**src/rtl/bit_demux_8_if.sv**
```systemverilog
// Signal bundle for bit_demux_8: write controls, address, mode and the parallel/readback outputs.
// master drives the controls; slave is the demux itself.
interface bit_demux_8_if;
  logic       n_g;
  logic       wr;
  logic       d;
  logic       a;
  logic       b;
  logic       c;
  logic       mode;
  logic [7:0] q;
  logic       y;
  logic       w;
  logic [2:0] cnt;
  logic       done;

  modport master (
    output n_g, wr, d, a, b, c, mode,
    input  q, y, w, cnt, done
  );

  modport slave (
    input  n_g, wr, d, a, b, c, mode,
    output q, y, w, cnt, done
  );
endinterface

```
**src/rtl/bit_demux_8.sv**
```systemverilog
// Addressable 8-bit latch with gated readback. Defining BIT_DEMUX_8_SEQ_EN adds a sequential
// fill mode that stages eight serial bits and loads q in one shot.
module bit_demux_8 (
  input logic       clk,
  input logic       rst,
  bit_demux_8_if.slave bus
);

  logic [2:0] sel;
  logic       wr_en;
  logic       y_int;
  logic [7:0] q_q, q_d;

  assign sel   = {bus.c, bus.b, bus.a};
  assign wr_en = ~bus.n_g & bus.wr;

`ifdef BIT_DEMUX_8_SEQ_EN
  logic [7:0] stage_q, stage_d, stage_base;
  logic [2:0] cnt_q, cnt_d, cnt_base;
  logic       done_q, done_d;
  logic       mode_q;
  logic       mode_chg;

  // A mode change discards the partial byte; a write on the same edge starts a fresh one.
  always_comb begin
    mode_chg   = bus.mode != mode_q;
    cnt_base   = mode_chg ? 3'd0 : cnt_q;
    stage_base = mode_chg ? 8'h00 : stage_q;
    q_d        = q_q;
    cnt_d      = cnt_base;
    stage_d    = stage_base;
    done_d     = 1'b0;
    if (wr_en) begin
      if (bus.mode) begin
        stage_d[cnt_base] = bus.d;
        cnt_d             = cnt_base + 3'd1;
        if (cnt_base == 3'd7) begin
          q_d    = {bus.d, stage_base[6:0]};
          done_d = 1'b1;
        end
      end else begin
        q_d[sel] = bus.d;
        cnt_d    = 3'd0;
      end
    end
  end

  always_ff @(posedge clk or posedge rst) begin
    if (rst) begin
      q_q     <= 8'h00;
      stage_q <= 8'h00;
      cnt_q   <= 3'd0;
      done_q  <= 1'b0;
      mode_q  <= 1'b0;
    end else begin
      q_q     <= q_d;
      stage_q <= stage_d;
      cnt_q   <= cnt_d;
      done_q  <= done_d;
      mode_q  <= bus.mode;
    end
  end

  assign bus.cnt  = cnt_q;
  assign bus.done = done_q;
`else
  logic unused_mode;
  assign unused_mode = bus.mode;

  always_comb begin
    q_d = q_q;
    if (wr_en) q_d[sel] = bus.d;
  end

  always_ff @(posedge clk or posedge rst) begin
    if (rst) q_q <= 8'h00;
    else     q_q <= q_d;
  end

  assign bus.cnt  = 3'd0;
  assign bus.done = 1'b0;
`endif

  assign y_int = ~bus.n_g & q_q[sel];
  assign bus.q = q_q;
  assign bus.y = y_int;
  assign bus.w = ~y_int;

endmodule

```
**src/flat_wrapper.sv**
```systemverilog
// flat-port wrapper written by rule: the top's interface ports become plain ports
module bit_demux_8_flat 
  (clk, rst, bus_n_g, bus_wr, bus_d, bus_a, bus_b, bus_c, bus_mode, bus_q, bus_y, bus_w, bus_cnt, bus_done);
  bit_demux_8_if bus_i ();
  input logic clk;
  input logic rst;
  input wire logic [$bits(bus_i.n_g)-1:0] bus_n_g;
  input wire logic [$bits(bus_i.wr)-1:0] bus_wr;
  input wire logic [$bits(bus_i.d)-1:0] bus_d;
  input wire logic [$bits(bus_i.a)-1:0] bus_a;
  input wire logic [$bits(bus_i.b)-1:0] bus_b;
  input wire logic [$bits(bus_i.c)-1:0] bus_c;
  input wire logic [$bits(bus_i.mode)-1:0] bus_mode;
  output wire logic [$bits(bus_i.q)-1:0] bus_q;
  output wire logic [$bits(bus_i.y)-1:0] bus_y;
  output wire logic [$bits(bus_i.w)-1:0] bus_w;
  output wire logic [$bits(bus_i.cnt)-1:0] bus_cnt;
  output wire logic [$bits(bus_i.done)-1:0] bus_done;
  assign bus_i.n_g = bus_n_g;
  assign bus_i.wr = bus_wr;
  assign bus_i.d = bus_d;
  assign bus_i.a = bus_a;
  assign bus_i.b = bus_b;
  assign bus_i.c = bus_c;
  assign bus_i.mode = bus_mode;
  assign bus_q = bus_i.q;
  assign bus_y = bus_i.y;
  assign bus_w = bus_i.w;
  assign bus_cnt = bus_i.cnt;
  assign bus_done = bus_i.done;
  bit_demux_8 u_core (.clk(clk), .rst(rst), .bus(bus_i));
endmodule
```
**config.mk**
```make
export PLATFORM = ihp-sg13g2
export DESIGN_NAME = bit_demux_8_flat
export DESIGN_NICKNAME = d
export VERILOG_FILES = /design/src/rtl/bit_demux_8_if.sv /design/src/rtl/bit_demux_8.sv /design/src/flat_wrapper.sv
export SDC_FILE = /design/constraint.sdc
export NUM_CORES = 1
export LEC_CHECK = 0
export ABC_AREA = 0
export BUFFER_PORTS_ARGS = -buffer_cell sg13g2_buf_2
export CAP_MARGIN = 20
export CORE_AREA = 20 20 83 86
export DETAILED_ROUTE_END_ITERATION = 12
export DIE_AREA = 0 0 103 106
export PLACE_DENSITY = 0.54
export SYNTH_ARGS = -nofsm -noshare
export SYNTH_HDL_FRONTEND = slang
export SYNTH_SLANG_ARGS = --single-unit
```
**constraint.sdc**
```tcl
create_clock -name clk -period 0.8 [get_ports clk]
set_input_delay 0.2 -clock clk [delete_from_list [all_inputs] [get_ports clk]]
set_output_delay 0.2 -clock clk [all_outputs]
set_load 0.02 [all_outputs]
```
* Word level (Yosys, flattened, before mapping)
Cells that the tools add are included.
Storage, ports and cells: register bits after elaboration 8, output and inout bits 14, input port bits 9
Cells by class: bitwise gates (word level) 4, reductions and logical operators 1, magnitude comparators 2, mux-type cells 5
Operators with widths (count):
- $bwmux W8 | 1
- $lt A3 B4 Y1 const B | 1
- $bmux W1 S3 | 1
- $demux W1 S3 | 1
- $ge A3 B1 Y1 const B | 1
- $and A1 B1 Y1 | 2
- $mux W1 | 2
- $not A1 Y1 | 2
- $logic_and A1 B1 Y1 | 1

* Longest topological paths before layout
Gate-level depths: netlist of run 1.
word-level depth 5, mapped depth 4

* Worst setup path before layout of run 1
OpenSTA, ideal clock, no wires.
kind input to output, from input port bus_c, to output port bus_y, path slack -0.136 ns, arrival 0.736 ns, buffers on the path 1, required time 0.600 ns, cell stages on the path 4, path through buf_16 mux4_1 nor2b_2 nor3_1
Between the ends: cells in the longest elaborated chain, start to end 3
Ends and longest elaborated chain:
- start, declared | line flat_wrapper.sv:12 | input wire logic [$bits(bus_i.c)-1:0] bus_c;
- $bmux W1 S3 | line bit_demux_8.sv:84 | assign y_int = ~bus.n_g & q_q[sel];
- $mux W1 (implied by the code) | line bit_demux_8.sv:84
- $and A1 B1 Y1 | line bit_demux_8.sv:84
- end, declared | line flat_wrapper.sv:15 | output wire logic [$bits(bus_i.y)-1:0] bus_y;
Every way passes these cells. The select of a mux whose other input is x is not followed.

* Final worst setup path of run 1
from input port bus_c, to output port bus_w
Between the ends: cells in the longest elaborated chain, start to end 4
Ends and longest elaborated chain:
- $bmux W1 S3 | line bit_demux_8.sv:84
- $mux W1 (implied by the code) | line bit_demux_8.sv:84
- $and A1 B1 Y1 | line bit_demux_8.sv:84
- $not A1 Y1 | line bit_demux_8.sv:87 | assign bus.w = ~y_int;
- end, declared | line flat_wrapper.sv:16 | output wire logic [$bits(bus_i.w)-1:0] bus_w;
Every way passes these cells. The select of a mux whose other input is x is not followed.

==> impl_metrics.yaml, run 1 <==
worst_setup_path:
  critPathKind: "primary input to output port"
  startpoint_type: "primary input"
  reg2reg_depth: 2
  end_kind: "output port"
  cp_max_fo: 4
  r2r_end: "u_core.bus.q[3]"
  crit_required_ns: 0.60
  regToRegSetupSlack_ns: 0.31
  r2r-start: "u_core.bus.q[3]"
  arrival_ns: 0.80
floorplan:
  n_tap_cell: 0
  die_w_um: 103
  initial_utilization_pct: 23.70
  die_h_um: 106
  core_um2: 3774
  dieArea_um2: 10920
  pin_count: 23
  row_count: 16
power:
  p_comb_share_pct: 29.4
  p_int_w: 0.0009122
  p_leak_nw: 165.8
  clkPwrFrac_pct: 13.2
  peakVddDrop_uv: 4760
  power.density_nw_per_um2: 1031
  power_frac_seq_pct: 57.5
  p_switching_w: 0.0002884
  swShare_pct: 24.02
synthesis:
  yosysTopAreaCell: "dfrbpq_1"
  yosysTopAreaCellShare_pct: 43.81
  syn_avg_cell_area_um2: 19.03
  dominantRegCellSynth: "dfrbpq_1"
  synth-seq-area-share_pct: 43.81
  yosysUniqueCellTypes: 18
  synth_warnings: 1
  synthTopCellsByArea: "dfrbpq_1 44%, mux2_1 20%, buf_16 5.1%"
  yosysMostFrequentCell: "mux2_1"
  synth_area_um2: 894.5
  synthTopCellsByCount: "10 x mux2_1, 8 x dfrbpq_1, 5 x nor3_1"
  synthCells: 47
  synth-seq-cells: 8
clock_network:
  clock_latency_ns: 0.15
  root_buffer: "buf_2"
  cts_sinks: 8
  cts_buffer_depth: 2
  cts_tree: "done"
  clk_pin_slew_worst_paths_ns: 0.05
  numCtsBuffers: 3
  h-tree-depth: 1
finish:
  multi_input_area_um2: 426.4
  n_antenna_cell: 0
  ff_latch_area_um2: 397.4
  layout-drive-gt1-share_pct: 40.51
  layout.nets: 90
  area_growth_pct: 30.22
  largest_reg_flops: 8
  fill_cells: 269
sta:
  drv_slew: 0
  fin_crit_sh_pct: 125.3
  max_freq_ghz: 0.9974
  slew-limit-headroom_pct: 91.19
  worst_pin_slew_ns: 0.2209
  setup_viol: 2
  final.min_clock_period_ns: 1.003
  timing.final.ws_setup_ns: -0.2026
  final.setup.tns_ns: -0.3578
  hold_viol: 0
  clock_skew_ns: 0
  rsz0062_at_grt: "yes"
  drv_fanout: 0
routing:
  wl_metal4_um: 0
  drtIter0Drc: 13
  wire_per_inst_um: 23.52
  postRouteWirelength_um: 1858
  wl_metal3_um: 906
  postRouteAntennaNets: 0
  firstDrtPassIters: 4
  routedLengthmetal2_um: 951
  drcViolationCount: 0
  vias_per_cell: 5.215
  num_vias: 412
place:
  hpwl_um: 1560
  dp_slack_ns: -0.2047
  gp_congestion: 0.4981
  portBuffers: 17
global_routing:
  grt_max_degree: 9
  gr-usage-all-layers_pct: 2.601
  grt_pass1_wl_um: 2865
  first_global_vias: 463
  overflow: 0
  antenna_found_initial: 0
worst_hold_path:
  hold_end: "u_core.bus.q[5]"
  worstHoldStart: "bus_d"
  min_path_type: "primary input to flip-flop"
  hold_depth: 2
status:
  failed_checks: "setup timing"
  outcome: "complete, but fails checks"
run:
  cap_violations: 0
[routing by layer]
layer	GRT usage, %	part of all wire [%]
Metal5	0	0
Metal4	0	0
Metal3	4.740	49
Metal2	5.793	51
[logic make-up after synthesis]
family / synth area share (%)
muxes: 24.54
other: 0.8114
AOI/OAI and AO/OA: 1.014
DFF: 43.81
buffers and inverters: 10.14
and+or+nand+nor: 19.68
[placed cells by master, fill, tap and decap left out, types with 2 or more instances in the layout]
cell type / synthesis / final
nor3_2: 1 / 4
tielo: 1 / 4
mux2_1: 10 / 10
nor2_1: 3 / 3
dfrbpq_2: 0 / 3
buf_1: 4 / 10
nor3_1: 5 / 2
dfrbpq_1: 8 / 5
inv_1: 3 / 3
nand2b_1: 3 / 3
buf_2: 0 / 23
[worst max-delay path: stages]
cell and delay, ns:
buf_2 0.09, mux2_1 0.17, o21ai_1 0.14, or3_1 0.11, buf_2 0.09
[cell type report]
class | count | area share [%]
sequential | 8 | 34.11
tie | 4 | 2.492
inverter | 3 | 1.402
clock buffer | 3 | 2.336
timing repair buffer | 31 | 23.05
multi-input combinational | 30 | 36.60
[power groups by stage]
stage,sequential [W],combinational [W],clock [W]
2_1_floorplan,0.000748,0.000140,0
3_3_place_gp,0.000692,0.000352,0
3_5_place_dp,0.000692,0.000354,0
4_1_cts,0.000684,0.000358,0.000161
5_1_grt,0.000698,0.000384,0.000175
6_report,0.000690,0.000352,0.000158
[repair_timing]
action                                  CTS  global route
cloned                                    0             0
gates resized for setup                   1             4
endpoints found under the setup margin    3             6
pin swaps                                 1             3
setup buffers                             0             0
hold buffers                              0             0
endpoints found under the hold margin     0             0
[stage by stage]
stage | hold WS, ns | cells | utilization [%] | power [W] | cell area (um2)
4_1_cts | 0.3016 | 79 | 30.67 | 0.001203 | 1158
3_5_place_dp | 0.3839 | 76 | 29.76 | 0.001046 | 1123
3_3_place_gp | 0.3821 | 76 | 29.76 | 0.001044 | 1123
6_report | 0.2997 | 79 | 30.87 | 0.001201 | 1165
5_1_grt | 0.3024 | 79 | 30.87 | 0.001257 | 1165
2_1_floorplan | 0.3291 | 50 | - | 0.0008878 | 930.8
[how the worst max path moves through the flow]
stage | cells after the start | from | end
floorplan | 4 | bus_c | bus_w
global placement | 5 | bus_c | bus_w
detailed placement | 5 | bus_c | bus_w
CTS | 5 | bus_c | bus_w
global route | 4 | u_core.bus.q[4] | bus_w
finish | 5 | bus_c | bus_w
(Power assumes the default switching activity.)
==> inputs of run 2 (changes only) <==
Settings changed: CORE_AREA 20 20 83 86 to 18 18 81 84, DIE_AREA 0 0 103 106 to 0 0 99 102.
==> run 2 against run 1 <==
Net effect: the run still ends with setup timing unresolved; maximum frequency is 0.54% lower; routed wire length increased by 1.8%; count of clock-buffer cells in the layout did not move; die area is 7.5% lower; sequential power decreased by 0.6%; non-clock buffer count increased by 1; power rose by 5.1%; final cell count grew 1.3%; critical path type unchanged; flip-flop and latch count did not move.
==> impl_metrics.yaml, run 2 (synthesis gave the netlist of run 1 again) <==
status:
  outcome: "complete, but fails checks"
  failed_checks: "setup timing"
global_routing:
  use_metal2_pct: 6.347
  grt.busiest_layer: "Metal2"
  antenna_found_initial: 0
  first_global_vias: 460
  grt_max_degree: 9
  gr-usage-all-layers_pct: 2.806
  grt_pass1_wl_um: 2901
  grt_use_metal3_pct: 4.980
  grtUsagemetal4_pct: 0
  overflow: 0
sta:
  fin_crit_sh_pct: 126.0
  drv_slew: 0
  hold_viol: 0
  drv_fanout: 0
  max_freq_ghz: 0.9920
  hold_slack_ns: 0.2986
  final.setup.tns_ns: -0.3709
  clock_skew_ns: 0
  rsz0062_at_grt: "yes"
  worst_pin_slew_ns: 0.2237
  setup_viol: 2
  timing.final.ws_setup_ns: -0.2080
  slew-limit-headroom_pct: 91.08
  final.min_clock_period_ns: 1.008
worst_setup_path:
  arrival_ns: 0.81
  r2r-start: "u_core.bus.q[0]"
  regToRegSetupSlack_ns: 0.25
  cp_max_fo: 8
  critPathKind: "primary input to output port"
  r2r_end: "u_core.bus.q[0]"
  startpoint_type: "primary input"
  end_kind: "output port"
  crit_required_ns: 0.60
  reg2reg_depth: 3
worst_hold_path:
  hold_depth: 2
  hold_end: "u_core.bus.q[0]"
  worstHoldStart: "bus_d"
  min_path_type: "primary input to flip-flop"
run:
  cap_violations: 0
place:
  numPlacedInstances: 75
  gp_congestion: 0.4782
  portBuffers: 17
  hpwl_um: 1577
  dp_slack_ns: -0.2521
clock_network:
  clk_pin_slew_worst_paths_ns: 0.05
  numCtsBuffers: 3
  h-tree-depth: 1
  root_buffer: "buf_2"
  cts_tree: "done"
  cts_sinks: 8
  cts_buffer_depth: 2
  clock_latency_ns: 0.16
  cts_hold_buf: 0
routing:
  wire_per_inst_um: 23.65
  postRouteAntennaNets: 0
  firstDrtPassIters: 4
  num_vias: 397
  vias_per_cell: 4.963
  postRouteWirelength_um: 1892
  drtIter0Drc: 30
  drcViolationCount: 0
floorplan:
  die_h_um: 102
  die_w_um: 99
  initial_utilization_pct: 22.31
  row_count: 17
  dieArea_um2: 10100
  core_um2: 4010
  pin_count: 23
  n_tap_cell: 0
finish:
  final_cell_mix: "19 x buf_2, 11 x buf_1, 10 x mux2_1"
  fill_cells: 286
  area_growth_pct: 35.50
  layout-drive-gt1-share_pct: 37.50
  n_antenna_cell: 0
  layout.nets: 91
  largest_reg_flops: 8
  layout.cells.non_filler: 80
  final_common_cell: "buf_2"
power:
  peakVddDrop_uv: 4005
  power.density_nw_per_um2: 1041
  p_leak_nw: 178.5
-- run 2: layout make-up --
cell class	count	area, um2	area share (%)
Sequential cell	8	395.5	32.63
Tie cell	4	29.03	2.395
Inverter	3	16.33	1.347
Multi-Input combinational cell	30	419.1	34.58
Clock buffer	3	27.22	2.246
Timing Repair Buffer	32	324.8	26.80
-- run 2: worst max-delay path, stage by stage --
cell     delay, ns
buf_4         0.10
mux2_1        0.17
o21ai_1       0.13
or3_1         0.14
buf_8         0.08
-- run 2: worst max path at each step --
stage                    start     to  slack [ns]  cells past startpoint
3_3_place_gp             bus_c  bus_w       -0.24                      5
4_1_cts        u_core.bus.q[3]  bus_w       -0.23                      4
3_5_place_dp             bus_c  bus_w       -0.25                      5
5_1_grt        u_core.bus.q[4]  bus_w       -0.25                      4
2_1_floorplan            bus_c  bus_w       -0.08                      4
6_report                 bus_c  bus_w       -0.21                      5
-- run 2: what timing repair did --
action | CTS | global route
pin swaps | 3 | 2
hold endpoints to repair | 0 | 0
gates resized for setup | 1 | 7
setup buffers | 1 | 2
setup endpoints to repair | 2 | 3
-- run 2: report_power, final --
part           total (W)  switching (W)  internal [W]
clock           0.000160      0.0000861     0.0000741
sequential      0.000686      0.0000257      0.000661
combinational   0.000415       0.000193      0.000222
total            0.00126       0.000304      0.000957
-- run 2: layer usage --
layer	vias up	part of all wire [%]	routed length (um)
Metal1	227	-	-
Metal2	170	56	1053
Metal3	0	44	839
Metal4	0	0	0
Metal5	-	0	0
-- run 2: metrics by stage --
stage                     utilization [%]  instance area [um2]  total power, W
final                               30.23                 1212        0.001262
after global routing                30.23                 1212        0.001321
after CTS                           28.78                 1154        0.001213
after detailed placement            27.78                 1114        0.001049
after global placement              27.78                 1114        0.001043
after floorplan                         -                930.8       0.0008878
==> inputs of run 3 (changes only) <==
Settings changed: ABC_AREA 0 to 1, CTS_BUF_LIST set to sg13g2_buf_8.
==> run 3 against run 2 <==
Net effect: the run still ends with setup timing unresolved; clock skew unchanged; combinational power down 19%; register-to-register slack better by 0.07 ns; largest cell class unchanged; non-clock buffer count up 4; global-route usage up 0.44 points; via count up 33%; die area unchanged; count of clock-buffer cells in the layout unchanged; first-iteration DRC count up 27%; highest routed layer is now Metal4.
==> impl_metrics.yaml, run 3 <==
finish:
  final_common_cell: "buf_1"
  area_growth_pct: 45.04
  largest_reg_flops: 8
  n_antenna_cell: 0
  final_util_pct: 33.08
  final_cell_mix: "18 x buf_1, 14 x buf_2, 11 x nand3_1"
  layout-drive-gt1-share_pct: 34.31
  layout.nets: 113
worst_setup_path:
  regToRegSetupSlack_ns: 0.32
  reg2reg_depth: 3
  cpMostUsedCell: "nand3_1"
  cp_max_fo: 8
  arrival_ns: 0.74
  startpoint_type: "primary input"
  critPathKind: "primary input to output port"
  slowest_delay_ns: 0.11
  r2r-start: "u_core.bus.q[2]"
  r2r_end: "u_core.bus.q[2]"
  critPathSlowestCell: "buf_2"
  end_kind: "output port"
  crit_required_ns: 0.60
  crit_chain: "buf_16, buf_1, nand3_1, nor2b_2, nand2_2, nand3_1, buf_2"
clock_network:
  cts_sinks: 8
  root_buffer: "buf_8"
  cts_buffer_depth: 2
  clk_pin_slew_worst_paths_ns: 0.02
  clock_latency_ns: 0.12
  numCtsBuffers: 3
  cts_hold_buf: 0
  h-tree-depth: 1
  cts_tree: "done"
sta:
  final.setup.tns_ns: -0.2664
  clock_skew_ns: 0
  hold_viol: 0
  drv_slew: 0
  max_freq_ghz: 1.066
  final.min_clock_period_ns: 0.9378
  rsz0062_at_grt: "yes"
  drv_fanout: 0
  timing.final.ws_setup_ns: -0.1378
  setup_viol: 2
  slew-limit-headroom_pct: 90.92
  fin_crit_sh_pct: 117.2
  worst_pin_slew_ns: 0.2276
synthesis:
  synthTopCellsByCount: "11 x nand3_1, 10 x nand2_1, 8 x dfrbpq_1"
  synth_area_um2: 914.5
  yosysUniqueCellTypes: 19
  yosysTopAreaCell: "dfrbpq_1"
  yosysTopAreaCellShare_pct: 42.86
  synth_warnings: 1
  synth-seq-cells: 8
  synthCells: 66
  synth-seq-area-share_pct: 42.86
  syn_avg_cell_area_um2: 13.86
  dominantRegCellSynth: "dfrbpq_1"
  synthTopCellsByArea: "dfrbpq_1 43%, nand3_1 11%, nand2_1 7.9%"
  yosysMostFrequentCell: "nand3_1"
global_routing:
  antenna_found_initial: 0
  gr-usage-all-layers_pct: 3.244
  overflow: 0
  grt_pass1_wl_um: 3499
  grt_max_degree: 9
  first_global_vias: 560
power:
  p_comb_share_pct: 24.0
  peakVddDrop_uv: 8046
  p_int_w: 0.001079
  swShare_pct: 23.01
  p_leak_nw: 173.7
  p_switching_w: 0.0003226
  power.density_nw_per_um2: 1057
  clkPwrFrac_pct: 27.5
  power_frac_seq_pct: 48.5
  power_w: 0.001402
status:
  outcome: "complete, but fails checks"
  failed_checks: "setup timing"
worst_hold_path:
  worstHoldStart: "bus_b"
  hold_depth: 3
  min_path_type: "primary input to flip-flop"
  hold_end: "u_core.bus.q[6]"
routing:
  drcViolationCount: 0
  wl_metal3_um: 933
  wire_per_inst_um: 20.65
  vias_per_cell: 5.186
  firstDrtPassIters: 4
  postRouteAntennaNets: 0
  wl_metal4_um: 50
  routedLengthmetal2_um: 1122
  postRouteWirelength_um: 2106
  drtIter0Drc: 38
  num_vias: 529
run:
  cap_violations: 0
floorplan:
  core_um2: 4010
  row_count: 17
  initial_utilization_pct: 22.81
  n_tap_cell: 0
  die_w_um: 99
  dieArea_um2: 10100
  pin_count: 23
  die_h_um: 102
place:
  dp_slack_ns: -0.1815
  gp_congestion: 0.4886
  portBuffers: 17
  hpwl_um: 1628
## run 3: power groups by stage
stage                     clock network [W]  logic (W)  registers (W)
after global placement                    0   0.000308       0.000681
after floorplan                           0   0.000125       0.000733
after detailed placement                  0   0.000310       0.000683
after CTS                          0.000395   0.000339       0.000679
after global routing               0.000414   0.000373       0.000690
final                              0.000386   0.000336       0.000680
## run 3: logic make-up after synthesis
| family | Yosys count | synth area share (%) |
|---|---|---|
| flip-flops | 8 | 42.86 |
| AND/OR/NAND/NOR | 36 | 34.52 |
| other | 1 | 0.7937 |
| AO/OA/AOI/OAI | 9 | 8.929 |
| buffers and inverters | 12 | 12.90 |
## run 3: repair_timing
action | in CTS | in global routing
endpoints found under the hold margin | 0 | 0
gates resized for setup | 8 | 4
setup buffers | 6 | 1
cloned | 0 | 0
endpoints found under the setup margin | 2 | 5
pin swaps | 3 | 4
## run 3: cell type report
cell class / instances / area, um2
Timing Repair Buffer: 36 / 364.7
Fill cell: 282 / 2684
Multi-Input combinational cell: 45 / 426.4
Clock buffer: 3 / 70.76
Sequential cell: 8 / 393.7
Inverter: 6 / 41.73
Tie cell: 4 / 29.03
## run 3: worst max-delay path: cells and delay by family
kind | cells | cell delay, ns
buffers and inverters | 3 | 0.23
AND/OR/NAND/NOR | 4 | 0.30
## run 3: stage by stage
step	cells	hold slack (ns)	cell area [um2]
after floorplan	69	0.3372	961.6
after global placement	97	0.2956	1141
after detailed placement	97	0.3029	1141
after CTS	106	0.2777	1332
after global routing	102	0.2874	1326
final	102	0.2777	1326
## run 3: how the worst max path moves through the flow
stage                     cells past startpoint    end       startpoint
after floorplan                               6  bus_w            bus_c
after global placement                        8  bus_y            bus_c
after detailed placement                      8  bus_y            bus_c
after CTS                                     8  bus_y            bus_b
after global routing                          6  bus_w  u_core.bus.q[6]
final                                         7  bus_w            bus_b
## run 3: routing by layer
layer	vias up	part of all wire (%)	track usage, %
Metal4	0	2.4	0
Metal2	231	53	8.557
Metal1	288	-	-
Metal3	10	44	4.794
Metal5	-	0	0
